[config.mk]
export PLATFORM = ihp-sg13g2
export DESIGN_NAME = registro_flota
export DESIGN_NICKNAME = d
export VERILOG_FILES = /design/src/rtl/registro_flota.sv
export SDC_FILE = /design/constraint.sdc
export NUM_CORES = 1
export LEC_CHECK = 0
export ABC_AREA = 1
export ABC_CLOCK_PERIOD_IN_PS = 2050
export BUFFER_PORTS_ARGS = -buffer_cell sg13g2_buf_2
export CAP_MARGIN = 5
export CORE_MARGIN = 24
export CORE_UTILIZATION = 35
export DETAILED_ROUTE_END_ITERATION = 8
export GPL_TIMING_DRIVEN = 0
export MAX_ROUTING_LAYER = Metal4
export SLEW_MARGIN = 10
export SYNTH_ARGS = -nofsm -noshare
export SYNTH_HDL_FRONTEND = slang
export SYNTH_SLANG_ARGS = --single-unit
export TNS_END_PERCENT = 20
[constraint.sdc]
create_clock -name clk -period 2.05 [get_ports clk]
set_clock_uncertainty 0.15 [all_clocks]
set_input_delay 0.3075 -clock clk [delete_from_list [all_inputs] [get_ports clk]]
set_output_delay 0.3075 -clock clk [all_outputs]
set_load 0.05 [all_outputs]
[src/rtl/registro_flota.sv]
// registro_flota: fleet register for the battleship datapath.
// Holds NUM_BARCOS ships of up to MAX_LEN cells each.  Runs three phases:
// placement (one cell per request, with range/overlap/fill checks), attack
// (hit/miss, per-ship sunk tracking, repeat-shot detection) and game over.
// Every request resolves with a registered pulse on the following cycle.
//
// Optional build macro: CONTIGUITY_CHECK_EN -- when defined, each non-first
// cell of a ship must be orthogonally adjacent to that ship's previously
// accepted cell (same row +-1, or +-COLS).
//
// Ports:
//   clk, rst            clock, synchronous active-high reset
//   place_valid/barco/casilla/tipo -> place_ok / place_err pulses
//   attack_valid/casilla           -> attack_done, hit, repeat_shot, sunk, sunk_id
//   barcos_hundidos     sunk bitmask, one bit per ship
//   fase                00 PLACE, 01 PLAY, 10 OVER
//   all_sunk            high while in OVER
//
// state | meaning
// PLACE | accepting ship cells; leaves when every ship is complete
// PLAY  | accepting shots; leaves when every ship is sunk
// OVER  | game finished; holds until rst
module registro_flota #(
    parameter int NUM_BARCOS = 3,
    parameter int MAX_LEN    = 5,
    parameter int NUM_CELLS  = 25,
    parameter int COLS       = 5,
    parameter int CELL_W     = 5,
    parameter int ID_W       = (NUM_BARCOS > 1) ? $clog2(NUM_BARCOS) : 1
) (
    input  logic                  clk,
    input  logic                  rst,
    input  logic                  place_valid,
    input  logic [ID_W-1:0]       place_barco,
    input  logic [CELL_W-1:0]     place_casilla,
    input  logic [2:0]            tipo,
    output logic                  place_ok,
    output logic                  place_err,
    input  logic                  attack_valid,
    input  logic [CELL_W-1:0]     attack_casilla,
    output logic                  attack_done,
    output logic                  hit,
    output logic                  repeat_shot,
    output logic                  sunk,
    output logic [ID_W-1:0]       sunk_id,
    output logic [NUM_BARCOS-1:0] barcos_hundidos,
    output logic [1:0]            fase,
    output logic                  all_sunk
);

    typedef enum logic [1:0] {PLACE = 2'b00, PLAY = 2'b01, OVER = 2'b10} fase_t;

    if ((2 ** CELL_W) < NUM_CELLS || COLS < 1) begin : g_bad_cfg
        $error("registro_flota: CELL_W too narrow for NUM_CELLS or COLS < 1");
    end

    fase_t                st;
    logic [2:0]           len_q  [NUM_BARCOS];
    logic [2:0]           fill_q [NUM_BARCOS];
    logic [CELL_W-1:0]    cell_q [NUM_BARCOS][MAX_LEN];
    logic [MAX_LEN-1:0]   hit_q  [NUM_BARCOS];
    logic [NUM_CELLS-1:0] occ_q;
    logic [NUM_CELLS-1:0] att_q;

    assign fase = st;

    // Placement decode
    logic       p_in_rng, p_occ, p_first, p_full, p_tipo_bad, p_adj_bad, p_err;
    logic [2:0] sel_len, sel_fill;
    logic       all_placed;

`ifdef CONTIGUITY_CHECK_EN
    logic [CELL_W-1:0] prev_cell;
    int                pc_i, pv_i;
`endif

    always_comb begin
        sel_len    = '0;
        sel_fill   = '0;
        p_occ      = 1'b0;
        all_placed = 1'b1;
        p_adj_bad  = 1'b0;
`ifdef CONTIGUITY_CHECK_EN
        prev_cell  = '0;
`endif
        p_in_rng = (int'(place_barco) < NUM_BARCOS) && (int'(place_casilla) < NUM_CELLS);
        for (int b = 0; b < NUM_BARCOS; b++) begin
            if (len_q[b] == 3'd0 || fill_q[b] != len_q[b])
                all_placed = 1'b0;
            if (place_barco == ID_W'(b)) begin
                sel_len  = len_q[b];
                sel_fill = fill_q[b];
`ifdef CONTIGUITY_CHECK_EN
                if (fill_q[b] != 3'd0)
                    prev_cell = cell_q[b][fill_q[b] - 3'd1];
`endif
            end
        end
        for (int c = 0; c < NUM_CELLS; c++)
            if (place_casilla == CELL_W'(c))
                p_occ = occ_q[c];
        p_first    = (sel_fill == 3'd0);
        // a ship with len 0 has never been started, so fill==len is not "full"
        p_full     = !p_first && (sel_fill == sel_len);
        p_tipo_bad = p_first && (tipo == 3'd0 || int'(tipo) > MAX_LEN);
`ifdef CONTIGUITY_CHECK_EN
        pc_i = int'(place_casilla);
        pv_i = int'(prev_cell);
        if (!p_first)
            p_adj_bad = !(((pc_i == pv_i + 1) && (pv_i % COLS != COLS - 1)) ||
                          ((pc_i + 1 == pv_i) && (pv_i % COLS != 0)) ||
                          (pc_i == pv_i + COLS) || (pc_i + COLS == pv_i));
`endif
        p_err = !p_in_rng || p_occ || p_full || p_tipo_bad || p_adj_bad;
    end

    // Attack decode
    logic                  a_in_rng, a_att, a_hit, a_sink;
    logic [ID_W-1:0]       a_b;
    logic [MAX_LEN-1:0]    a_newmask, a_fullmask;
    logic [NUM_BARCOS-1:0] hund_n;

    always_comb begin
        a_att      = 1'b0;
        a_hit      = 1'b0;
        a_b        = '0;
        a_newmask  = '0;
        a_fullmask = '0;
        a_in_rng   = int'(attack_casilla) < NUM_CELLS;
        for (int c = 0; c < NUM_CELLS; c++)
            if (attack_casilla == CELL_W'(c))
                a_att = att_q[c];
        // only slots below fill hold real cells; unused slots reset to 0
        for (int b = 0; b < NUM_BARCOS; b++) begin
            for (int s = 0; s < MAX_LEN; s++) begin
                if (s < int'(fill_q[b]) && cell_q[b][s] == attack_casilla) begin
                    a_hit     = 1'b1;
                    a_b       = ID_W'(b);
                    a_newmask = hit_q[b] | (MAX_LEN'(1) << s);
                    for (int s2 = 0; s2 < MAX_LEN; s2++)
                        a_fullmask[s2] = (s2 < int'(len_q[b]));
                end
            end
        end
        a_sink = a_hit && (a_newmask == a_fullmask);
        hund_n = barcos_hundidos;
        for (int b = 0; b < NUM_BARCOS; b++)
            if (a_sink && a_b == ID_W'(b))
                hund_n[b] = 1'b1;
    end

    always_ff @(posedge clk) begin
        if (rst) begin
            st              <= PLACE;
            occ_q           <= '0;
            att_q           <= '0;
            place_ok        <= 1'b0;
            place_err       <= 1'b0;
            attack_done     <= 1'b0;
            hit             <= 1'b0;
            repeat_shot     <= 1'b0;
            sunk            <= 1'b0;
            sunk_id         <= '0;
            barcos_hundidos <= '0;
            all_sunk        <= 1'b0;
            for (int b = 0; b < NUM_BARCOS; b++) begin
                len_q[b]  <= '0;
                fill_q[b] <= '0;
                hit_q[b]  <= '0;
                for (int s = 0; s < MAX_LEN; s++)
                    cell_q[b][s] <= '0;
            end
        end else begin
            place_ok    <= 1'b0;
            place_err   <= 1'b0;
            attack_done <= 1'b0;
            hit         <= 1'b0;
            repeat_shot <= 1'b0;
            sunk        <= 1'b0;
            sunk_id     <= '0;
            case (st)
                PLACE: begin
                    if (place_valid) begin
                        if (p_err) begin
                            place_err <= 1'b1;
                        end else begin
                            place_ok <= 1'b1;
                            for (int c = 0; c < NUM_CELLS; c++)
                                if (place_casilla == CELL_W'(c))
                                    occ_q[c] <= 1'b1;
                            for (int b = 0; b < NUM_BARCOS; b++) begin
                                if (place_barco == ID_W'(b)) begin
                                    if (p_first)
                                        len_q[b] <= tipo;
                                    cell_q[b][fill_q[b]] <= place_casilla;
                                    fill_q[b] <= fill_q[b] + 3'd1;
                                end
                            end
                        end
                    end
                    // registered completeness: transition one edge after the last accept
                    if (all_placed)
                        st <= PLAY;
                end
                PLAY: begin
                    place_err <= place_valid;
                    if (attack_valid) begin
                        attack_done <= 1'b1;
                        if (!a_in_rng || a_att) begin
                            repeat_shot <= 1'b1;
                        end else begin
                            for (int c = 0; c < NUM_CELLS; c++)
                                if (attack_casilla == CELL_W'(c))
                                    att_q[c] <= 1'b1;
                            if (a_hit) begin
                                hit <= 1'b1;
                                for (int b = 0; b < NUM_BARCOS; b++)
                                    if (a_b == ID_W'(b))
                                        hit_q[b] <= a_newmask;
                                if (a_sink) begin
                                    sunk            <= 1'b1;
                                    sunk_id         <= a_b;
                                    barcos_hundidos <= hund_n;
                                    if (&hund_n) begin
                                        st       <= OVER;
                                        all_sunk <= 1'b1;
                                    end
                                end
                            end
                        end
                    end
                end
                OVER: begin
                    place_err <= place_valid;
                end
                default: st <= PLACE;
            endcase
        end
    end

endmodule

# After elaboration in Yosys (flattened, before gate mapping)
# Memory sizes are Yosys's and may differ from the RTL's.
# Index checks and enable logic that the tools add are counted.
[totals]
mem_bits_rw = 108
register_bits = 64
inputBits = 19
n_memories = 4
elab_cells = 675
[memory_table]
columns = ["memory", "depth", "word_bits", "rd", "rd_clocked_by_memory_dff", "write_ports", "line_no", "rtl"]
rows = [
  ["cell_q", 3, 25, 3, 0, 3, "60", "logic [CELL_W-1:0] cell_q [NUM_BARCOS][MAX_LEN];"],
  ["hit_q", 3, 5, 3, 0, 3, "61", "logic [MAX_LEN-1:0] hit_q [NUM_BARCOS];"],
  ["fill_q", 3, 3, 3, 0, 3, "59", "logic [2:0] fill_q [NUM_BARCOS];"],
  ["len_q", 3, 3, 3, 0, 3, "58", "logic [2:0] len_q [NUM_BARCOS];"],
]
[classes]
muxes = 285
eq_ne = 80
order_cmp = 40
reduce_logical = 107
n_bitwise = 96
n_addsub = 3
[op_table]
columns = ["op", "count"]
rows = [
  ["two-way mux 1 bit", 214],
  ["AND reduction 4 bit", 50],
  ["two-way mux 5 bit", 36],
  ["equality test 5 bit (second input constant)", 18],
  ["OR 1 bit", 84],
  ["equality test 5 x 4 -> 1 bit (second input constant)", 16],
  ["equality test 5 bit", 16],
  ["two-way mux 25 bit", 3],
  ["demux 5 bit (select 3 bit)", 3],
  ["equality test 5 x 3 -> 1 bit (second input constant)", 8],
  ["less-than comparator 1 x 3 -> 1 bit (first input constant)", 12],
  ["less-than comparator 2 x 3 -> 1 bit (first input constant)", 12],
  ["two-way mux 3 bit", 12],
  ["two-way mux 2 bit", 15],
  ["logical AND 1 bit", 25],
  ["equality test 5 x 2 -> 1 bit (second input constant)", 4],
  ["less-than comparator 3 bit (first input constant)", 6],
  ["zero test 3 bit", 5],
  ["greater-or-equal comparator 4 bit (second input constant)", 3],
  ["less-than comparator 4 x 1 -> 1 bit (second input constant)", 3],
  ["inequality test 2 bit (second input constant)", 6],
  ["inverter 3 -> 4 bit", 3],
  ["equality test 5 x 1 -> 1 bit (second input constant)", 2],
  ["zero test 5 bit", 2],
  ["other kinds (23)", 53],
]

# Longest topological paths before layout
# Gate-level depths: netlist of run 1.
[logic_depth]
ltp_word = 35
depth_mapped = 25

# Worst setup path before layout of run 1
# No wires, ideal clock.
[synth_path]
path_type = "input-to-reg"
from = "input attack_casilla[4]"
to = "memory hit_q[0][3]"
path_slack_ns = -0.071
arrival_ns = 1.853
path_buffers = 5
setup_ns = 0.118
cell_stages = 19
required_ns = 1.782
cell_sequence = "buf_8 > buf_16 > buf_16 > nor3_1 > inv_2 > nor2_2 > a221oi_1 > nand4_1 > nor4_2 > nand2_2 > nor3_2 > buf_8 > inv_4 > nor2_2 > inv_4 > nor2_2 > a21oi_2 > buf_4 > mux2_1"
[synth_lines]
columns = ["element", "line_no", "rtl"]
rows = [
  ["start, declared", "40", "input logic [CELL_W-1:0] attack_casilla,"],
  ["end, declared", "61", ""],
]

==> results of run 1 <==
==> path summary, 6_finish.rpt <==
kind	to	start
setup / recovery	fase[0]	fill_q[0][8]
hold / removal	cell_q[0][2]	place_casilla[2]
setup reg to reg	fase[0]	fill_q[0][8]
hold reg to reg	att_q[19]	att_q[19]
==> registers in the layout, summed over array words and instances, names as in the netlist <==
name	flops
all_sunk	1
att_q	25
attack_done	1
barcos_hundidos	3
cell_q	75
fase	2
fill_q	9
hit	1
hit_q	15
len_q	9
occ_q	25
place_err	1
place_ok	1
repeat_shot	1
sunk	1
sunk_id	2
==> critical path, cell delays in order (launching register included) <==
cell and delay [ns]:
dfrbpq_1 0.19, buf_8 0.08, inv_8 0.03, buf_1 0.07, a21oi_1 0.07, nand3_1 0.10, nor2_2 0.16, nor2_2 0.09
buf_1 0.08, buf_1 0.07, buf_1 0.07, buf_1 0.07, buf_1 0.07, inv_2 0.04, nor2_1 0.03, o21ai_1 0.14
nand2_2 0.08, nand2_2 0.04, nand2_2 0.06, nor2_2 0.06, nand3_1 0.16, nand2_2 0.08, nand3_1 0.09, nor2_1 0.09
nor2_1 0.05
==> through the flow <==
step	setup slack [ns]	std cells	instance area [µm²]	utilization, %	hold slack, ns
6_report	-0.298	1648	23700	46.5	0.0468
4_1_cts	-0.294	1638	23300	45.7	0.0164
3_3_place_gp	-0.576	1429	19800	38.8	0.122
3_5_place_dp	-1.40	1472	20100	39.4	0.125
2_1_floorplan	-0.0707	1407	19600	-	0.110
5_1_grt	-0.446	1648	23700	46.5	0.0229
==> cell usage in the layout, fill, tap and decap left out, drive strengths merged, types with 2 or more instances in the layout <==
cell and instances:
nand2 250, a21oi 69, nor2 140, dlygate4sd3 4, nand2b 16, xor2 26
o21ai 139, nand3b 2, and2 10, buf 295, a21o 4, nor3 41
mux2 6, xnor2 41, inv 147, nand4 20, nand3 36, nor4 9
dfrbpq 172, a22oi 12, tiehi 172, nor2b 24, a221oi 12
==> timing repair <==
action                                  in CTS  in global routing
endpoints found under the setup margin     169                156
hold buffers                                 4                  0
hold endpoints to repair                     5                  0
setup buffers                              102                 25
pin swaps                                   46                 46
resized for setup                          130                 73
==> per-layer routing <==
layer / share of wire [%] / up-vias / wire length [µm] / global-route usage, %
Metal5: 0 / - / 0 / -
Metal4: 4.9 / 0 / 2130 / 0.0783
Metal3: 45 / 321 / 19600 / 12.2
Metal2: 50 / 4332 / 21500 / 18.0
Metal1: - / 4786 / - / -
==> where the power goes <==
group	switching, mW	total, mW	internal, mW
combinational	0.352	0.603	0.251
sequential	0.0181	4.61	4.59
clock	1.17	3.50	2.33
total	1.54	8.71	7.17
==> logic make-up after synthesis <==
group	Yosys count	synth area share, %
compound gates	236	12.3
xor+xnor	67	5.31
buf+inv	205	10.6
flops	172	46.0
mux	6	0.595
other cells	1	0.0396
simple gates	549	25.1
==> area by class of cell <==
| class | instances | area (µm²) | area share [%] |
|---|---|---|---|
| timing repair buffer | 183 | 2150 | 9.09 |
| buffer | 67 | 1200 | 5.08 |
| sequential | 172 | 8430 | 35.6 |
| inverter | 135 | 885 | 3.74 |
| tie | 172 | 1250 | 5.27 |
| clock inverter | 12 | 65.3 | 0.276 |
| multi-input combinational | 858 | 8210 | 34.6 |
| clock buffer | 49 | 1500 | 6.35 |
==> results.py, run 1 <==
metrics = {
    "floorplanning": {
        "core-area_um2": 51000,
        "num_io_pins": 33,
        "die_area_um2": 76600,
        "die_h_um": 277,
        "nWellTaps": 0,
        "row_count": 59,
        "start_util_pct": 35.9,
        "fp.dieW_um": 277,
    },
    "timing": {
        "setup_tns_ns": -15.23,
        "fin_ws_ns": -0.298,
        "fmax_mhz": 426,
        "rsz0062_at_grt": "yes",
        "finalCritPeriodShare_pct": 115,
        "hold_viol_final": 0,
        "worstMarginPinSlew_ns": 0.357,
        "drv_slew": 0,
        "setup_viol": 108,
        "relSlewSlack_pct": 85.8,
        "fin_crit_ns": 2.35,
        "drv_fanout": 1,
    },
    "drt": {
        "drtIter0Drc": 625,
        "wirelength_mm": 43.2,
        "antenna_left": 0,
        "vias": 9439,
        "drc": 0,
        "routedWlPerCell_um": 26.2,
        "via_per_inst": 5.73,
        "first_pass_iters": 5,
    },
    "yosys": {
        "seq_area_frac_synth_pct": 46.0,
        "synth.top_cells.by_count": "237 x nand2_1, 172 x dfrbpq_1, 139 x o21ai_1, 107 x nor2_1, 101 x inv_1",
        "ys_warn_count": 2,
        "synth_top_area_share_pct": 46.0,
        "syn_area_per_cell_um2": 14.8,
        "synth_seq_cells": 172,
        "yosys-top-cells-area": "dfrbpq_1 46%, nand2_1 9.4%, o21ai_1 6.9%, nor2_1 4.2%, a21oi_1 3.3%",
        "syn_area_um2": 18300,
        "synth_cell_types": 37,
        "synth.most_common_cell": "nand2_1",
        "synthCells": 1236,
        "synth_ff_type": "dfrbpq_1",
        "synth_top_cell_by_area": "dfrbpq_1",
    },
    "hold_path": {
        "hp-class": "in2reg",
        "min_path_cells": 3,
    },
    "cells_and_area": {
        "area_delta_synth_final_pct": 29.4,
        "nNetsFinal": 1657,
        "fillers": 3003,
        "antennaDiodeCount": 0,
        "drive_gt1_share_pct": 20.6,
    },
    "global_route": {
        "grt_overflow": 0,
        "grt_pass1_wl_mm": 65.6,
        "grt_max_degree": 17,
        "grt.total_usage_pct": 10.3,
        "antenna_found_initial": 0,
        "grt_pass1_vias": 9265,
    },
    "cts": {
        "cts_buffers": 49,
        "cts_tree": "done",
        "clock_latency_ns": 0.38,
        "cts_buffer_depth": 3,
        "clockRootBuffer": "buf_8",
        "cts_max_level": 5,
        "clk_pin_slew_ns": 0.03,
        "cts.sinks": 172,
    },
    "critical_path": {
        "worstPathMaxFanout": 6,
        "r2r_setup_slack_ns": -0.30,
        "rr_worst_depth": 24,
        "cp.required_ns": 2.15,
        "critPathCaptureType": "flip-flop",
        "cp.arrival_ns": 2.45,
        "worst-setup-path-type": "reg2reg",
        "start_kind": "flip-flop",
    },
    "pwr": {
        "p_leak_nw": 1860,
        "finalPower_mw": 8.71,
        "p_per_area_nw_per_um2": 368,
        "irDropWorstVdd_uv": 5640,
    },
    "outcome": {
        "outcome": "finished with violations",
        "violations": "fanout limit, setup timing",
    },
    "placement": {
        "io_buffer_count": 22,
        "place_congestion": 0.606,
        "dp_hpwl_mm": 31.3,
    },
    "run": {
        "maxCapViolations": 0,
    },
}
(Power assumes the default switching activity.)
==> run 2, diff against run 1 <==
--- a/config.mk
+++ b/config.mk
@@ -11,6 +11,7 @@
 export CAP_MARGIN = 5
 export CORE_MARGIN = 24
 export CORE_UTILIZATION = 35
+export CTS_BUF_LIST = sg13g2_buf_8
 export DETAILED_ROUTE_END_ITERATION = 8
 export GPL_TIMING_DRIVEN = 0
 export MAX_ROUTING_LAYER = Metal4
==> results.py, run 2 (same netlist as run 1, synthesis figures left out) <==
metrics = {
    "drt": {
        "drc": 0,
        "first_pass_iters": 5,
        "routedWlPerCell_um": 26.3,
        "via_per_inst": 5.73,
        "vias": 9541,
        "drtIter0Drc": 604,
        "antenna_left": 0,
        "wirelength_mm": 43.8,
    },
    "timing": {
        "setup_viol": 87,
        "fin_ws_ns": -0.311,
        "worstMarginPinSlew_ns": 0.351,
        "relSlewSlack_pct": 86.0,
        "drv_slew": 0,
        "hold_viol_final": 0,
        "fmax_mhz": 424,
        "rsz0062_at_grt": "yes",
        "holdWs_ns": 0.0627,
        "finalCritPeriodShare_pct": 115,
        "drv_fanout": 1,
        "fin_crit_ns": 2.36,
    },
    "pwr": {
        "p_int_mw": 6.63,
        "p_leak_nw": 1850,
        "irDropWorstVdd_uv": 11100,
        "p_seq_share_pct": 57.0,
        "p_sw_share_pct": 18.0,
        "power_frac_clock_pct": 35.2,
        "finalPower_mw": 8.09,
        "p_comb_share_pct": 7.8,
        "power.switching_mw": 1.46,
        "p_per_area_nw_per_um2": 339,
    },
    "global_route": {
        "grt_pass1_wl_mm": 65.3,
        "grt.total_usage_pct": 10.2,
        "grt_pass1_vias": 9307,
        "antenna_found_initial": 0,
        "grt_overflow": 0,
        "grt_max_degree": 17,
    },
    "cells_and_area": {
        "drive_gt1_share_pct": 22.4,
        "nNetsFinal": 1675,
        "largest_reg_flops": 75,
        "largestRegisters": "cell_q x75, att_q x25, occ_q x25",
        "fillers": 3003,
        "antennaDiodeCount": 0,
        "regMostFlops": "cell_q",
        "area_delta_synth_final_pct": 30.2,
        "mostFrequentLayoutCells": "194 x nand2_1, 172 x tiehi, 169 x dfrbpq_1, 139 x o21ai_1, 138 x buf_1",
        "final_common_cell": "nand2_1",
    },
    "hold_path": {
        "hp-class": "in2reg",
    },
    "critical_path": {
        "cp.required_ns": 2.09,
        "critPathCaptureType": "flip-flop",
        "start_kind": "flip-flop",
        "worstPathMaxFanout": 6,
        "cp.arrival_ns": 2.40,
        "worst-setup-path-type": "reg2reg",
    },
    "floorplanning": {
        "num_io_pins": 33,
        "fp.dieW_um": 277,
        "core-area_um2": 51000,
        "nWellTaps": 0,
        "die_h_um": 277,
        "row_count": 59,
        "start_util_pct": 35.9,
        "die_area_um2": 76600,
    },
    "run": {
        "maxCapViolations": 0,
    },
    "cts": {
        "clock_latency_ns": 0.31,
        "cts_max_level": 5,
        "clockRootBuffer": "buf_8",
        "cts_buffer_depth": 3,
        "cts.sinks": 172,
        "cts_buffers": 49,
        "cts_tree": "done",
        "clk_pin_slew_ns": 0.03,
    },
    "placement": {
        "io_buffer_count": 22,
        "dp_hpwl_mm": 31.3,
        "place_congestion": 0.606,
    },
    "outcome": {
        "violations": "fanout limit, setup timing",
        "outcome": "finished with violations",
    },
}
run 2: cell types whose count changed in the layout (fill, tap and decap cells not counted), moves of 2 or more:
cell	delta
nor2_1	-5
and2_2	+4
nand2_1	-15
nor2_2	+5
nand2_2	+15
inv_2	-4
dlygate4sd3_1	-3
inv_4	+5
buf_16	-10
buf_8	+20
buf_1	+10
and2_1	-4
buf_2	+2
run 2: critical path, stage by stage, from the launching register on:
cell,delay (ns)
dfrbpq_1,0.19
buf_8,0.08
inv_8,0.03
buf_1,0.07
a21oi_1,0.07
nand3_1,0.10
nor2_2,0.14
nor2_2,0.08
buf_1,0.08
buf_1,0.07
buf_1,0.07
buf_1,0.07
buf_1,0.08
inv_2,0.05
nor2_2,0.04
o21ai_1,0.15
nand2_2,0.08
nand2_1,0.07
nand2_2,0.07
inv_1,0.05
nand2_2,0.07
nor2_2,0.08
inv_2,0.05
nor4_2,0.12
a21o_1,0.11
run 2: layout make-up:
| type | instances | area, µm² | area share, % |
|---|---|---|---|
| plain buffers | 63 | 1210 | 5.08 |
| repair buffers | 205 | 2540 | 10.7 |
| multi-input cells | 858 | 8280 | 34.7 |
| flip-flops and latches | 172 | 8430 | 35.4 |
| inverters | 135 | 905 | 3.80 |
| clock buffers | 49 | 1160 | 4.85 |
| tie cells | 172 | 1250 | 5.24 |
| clock inverters | 12 | 65.3 | 0.274 |
run 2: what timing repair did:
action                                  in CTS  in global routing
hold endpoints to repair                     0                  1
pin swaps                                   44                 49
setup buffers                              106                 45
resized for setup                          181                 86
hold buffers                                 0                  1
endpoints found under the setup margin     169                158
run 2: per-layer routing:
layer | track usage [%] | wire, µm | vias to the layer above
Metal5 | - | 0 | -
Metal4 | 0.0335 | 2240 | 0
Metal3 | 12.3 | 19800 | 368
Metal2 | 17.8 | 21700 | 4356
Metal1 | - | - | 4817
run 2: power by group through the flow:
stage	Clock [mW]	Sequential [mW]	Combinational, mW
CTS	2.85	4.61	0.586
detailed placement	0	4.65	0.475
finish	2.85	4.61	0.629
global route	3.01	4.61	0.680
floorplan	0	4.65	0.331
global placement	0	4.65	0.449
run 2: per-stage QoR:
stage	util (%)	setup WS (ns)	cell area, µm²	std cells	TNS (ns)
after floorplan	-	-0.0707	19600	1407	-0.199
after global placement	38.8	-0.576	19800	1429	-61.45
after detailed placement	39.4	-1.40	20100	1472	-135.96
after CTS	45.5	-0.252	23200	1636	-9.08
after global routing	46.8	-0.471	23800	1666	-22.54
final	46.8	-0.311	23800	1666	-10.74
run 2: worst paths after layout:
path	from	to	slack, ns	depth (start not counted)
min	place_casilla[4]	occ_q[24]	0.06	3
min reg2reg	att_q[19]	att_q[19]	0.13	2
max reg2reg	fill_q[0][8]	barcos_hundidos[2]	-0.31	24
max	fill_q[0][8]	barcos_hundidos[2]	-0.31	24
==> run 3, diff against run 2 <==
--- a/config.mk
+++ b/config.mk
@@ -15,6 +15,7 @@
 export DETAILED_ROUTE_END_ITERATION = 8
 export GPL_TIMING_DRIVEN = 0
 export MAX_ROUTING_LAYER = Metal4
+export SETUP_SLACK_MARGIN = 0.3
 export SLEW_MARGIN = 10
 export SYNTH_ARGS = -nofsm -noshare
 export SYNTH_HDL_FRONTEND = slang
==> results.py, run 3 (same netlist as run 1, synthesis figures left out) <==
metrics = {
    "timing": {
        "fmax_mhz": 369,
        "fin_crit_ns": 2.71,
        "holdWs_ns": 0.0468,
        "setup_viol": 119,
        "drv_slew": 0,
        "worstMarginPinSlew_ns": 0.349,
        "relSlewSlack_pct": 86.1,
        "finalCritPeriodShare_pct": 132,
        "rsz0062_at_grt": "yes",
        "hold_viol_final": 0,
        "setup_tns_ns": -20.26,
        "fin_ws_ns": -0.659,
        "drv_fanout": 1,
    },
    "drt": {
        "drtIter0Drc": 627,
        "wirelength_mm": 46.5,
        "via_per_inst": 5.63,
        "antenna_left": 0,
        "vias": 9788,
        "wl_metal3_mm": 20.5,
        "metal4WireLength_mm": 2.46,
        "routedWlPerCell_um": 26.8,
        "first_pass_iters": 5,
        "wl_metal2_mm": 23.5,
        "drc": 0,
    },
    "cells_and_area": {
        "final_common_cell": "tiehi",
        "largest_reg_flops": 75,
        "regMostFlops": "cell_q",
        "area_delta_synth_final_pct": 38.5,
        "mostFrequentLayoutCells": "172 x tiehi, 171 x dfrbpq_1, 161 x nand2_1, 157 x buf_1, 139 x o21ai_1",
        "fillers": 2928,
        "final_cells": 1738,
        "nNetsFinal": 1747,
        "largestRegisters": "cell_q x75, att_q x25, occ_q x25",
        "seq_area_um2": 8430,
        "antennaDiodeCount": 0,
        "multi_input_area_um2": 8540,
        "drive_gt1_share_pct": 28.0,
    },
    "critical_path": {
        "cp_num_buf_inv": 25,
        "critPathCaptureType": "flip-flop",
        "worstPathMaxFanout": 3,
        "cp.required_ns": 2.09,
        "cp_top_family": "buffers and inverters",
        "cp_slowest_cell": "nor4_2",
        "cp.arrival_ns": 2.75,
        "start_kind": "primary input",
        "cp_slowest_stage_delay_ns": 0.23,
        "rr_worst_depth": 25,
        "crit_top_cell": "buf_2",
        "cp.depth": 31,
        "worst-setup-path-type": "in2reg",
    },
    "cts": {
        "cts_max_level": 5,
        "cts.sinks": 172,
        "cts_buffers": 49,
        "clk_pin_slew_ns": 0.03,
        "clockRootBuffer": "buf_8",
        "cts_hold_buf": 0,
        "clock_latency_ns": 0.31,
        "cts_buffer_depth": 3,
        "cts_tree": "done",
    },
    "placement": {
        "dp_slack_ns": -1.46,
        "place_inst": 1472,
        "io_buffer_count": 22,
        "dp_hpwl_mm": 31.5,
        "place_congestion": 0.604,
    },
    "global_route": {
        "grt_pass1_wl_mm": 68.5,
        "grt_max_degree": 17,
        "antenna_found_initial": 0,
        "grt.total_usage_pct": 10.7,
        "grt_overflow": 0,
        "grt_pass1_vias": 9671,
    },
    "floorplanning": {
        "row_count": 59,
        "start_util_pct": 35.9,
        "die_area_um2": 76600,
        "die_h_um": 277,
        "core-area_um2": 51000,
        "fp.dieW_um": 277,
        "nWellTaps": 0,
        "num_io_pins": 33,
    },
    "pwr": {
        "p_int_mw": 6.68,
        "irDropWorstVdd_uv": 9210,
        "p_seq_share_pct": 56.5,
        "p_comb_share_pct": 8.8,
        "p_per_area_nw_per_um2": 322,
        "power.switching_mw": 1.48,
        "p_leak_nw": 1780,
        "p_sw_share_pct": 18.1,
        "power_frac_clock_pct": 34.8,
        "finalPower_mw": 8.16,
    },
    "outcome": {
        "outcome": "finished with violations",
        "violations": "fanout limit, setup timing",
    },
    "hold_path": {
        "hp-class": "in2reg",
        "min_path_cells": 3,
    },
    "run": {
        "maxCapViolations": 0,
    },
}
-- run 3: changes by cell type in the layout (fill, tap and decap cells not counted), sizes merged --
cell / previous run / this run
buf: 316 / 389
dlygate4sd3: 1 / 0
-- run 3: tightest hold or removal path: stages --
cell and delay, ns:
buf_2 0.07, nand3_1 0.05, a21oi_1 0.04
-- run 3: per-layer routing --
layer   vias to the layer above  GRT usage [%]  share of wire [%]
Metal1                     4958              -                  -
Metal4                        0          0.430                5.3
Metal2                     4482           18.6                 51
Metal5                        -              -                  0
Metal3                      348           12.7                 44
-- run 3: cell type report --
type	instances	area share, %
Buffer	70	6.16
Clock buffer	49	4.56
Clock inverter	12	0.258
Inverter	135	3.85
Multi-Input combinational cell	858	33.7
Sequential cell	172	33.2
Tie cell	172	4.92
Timing Repair Buffer	270	13.4
-- run 3: worst paths after layout --
path / to / slack, ns / start
setup / recovery: repeat_shot / -0.66 / attack_casilla[4]
hold / removal: place_err / 0.05 / place_valid
setup reg to reg: repeat_shot / -0.50 / att_q[20]
hold reg to reg: att_q[19] / 0.13 / att_q[19]
-- run 3: what timing repair did --
action,CTS,global route
setup buffers,165,40
endpoints found under the setup margin,170,170
gates resized for setup,193,154
pin swaps,58,58
-- run 3: per-stage QoR --
stage | cell area (µm²) | utilization, %
6_report | 25400 | 49.8
2_1_floorplan | 19900 | -
3_3_place_gp | 20100 | 39.4
5_1_grt | 25400 | 49.8
3_5_place_dp | 20400 | 40.0
4_1_cts | 24300 | 47.6
-- run 3: power by group through the flow --
stage	Combinational, mW	Clock, mW	Sequential, mW
after floorplan	0.353	0	4.65
after global placement	0.476	0	4.65
after detailed placement	0.502	0	4.65
after CTS	0.641	2.84	4.61
after global routing	0.770	3.00	4.61
final	0.716	2.84	4.61
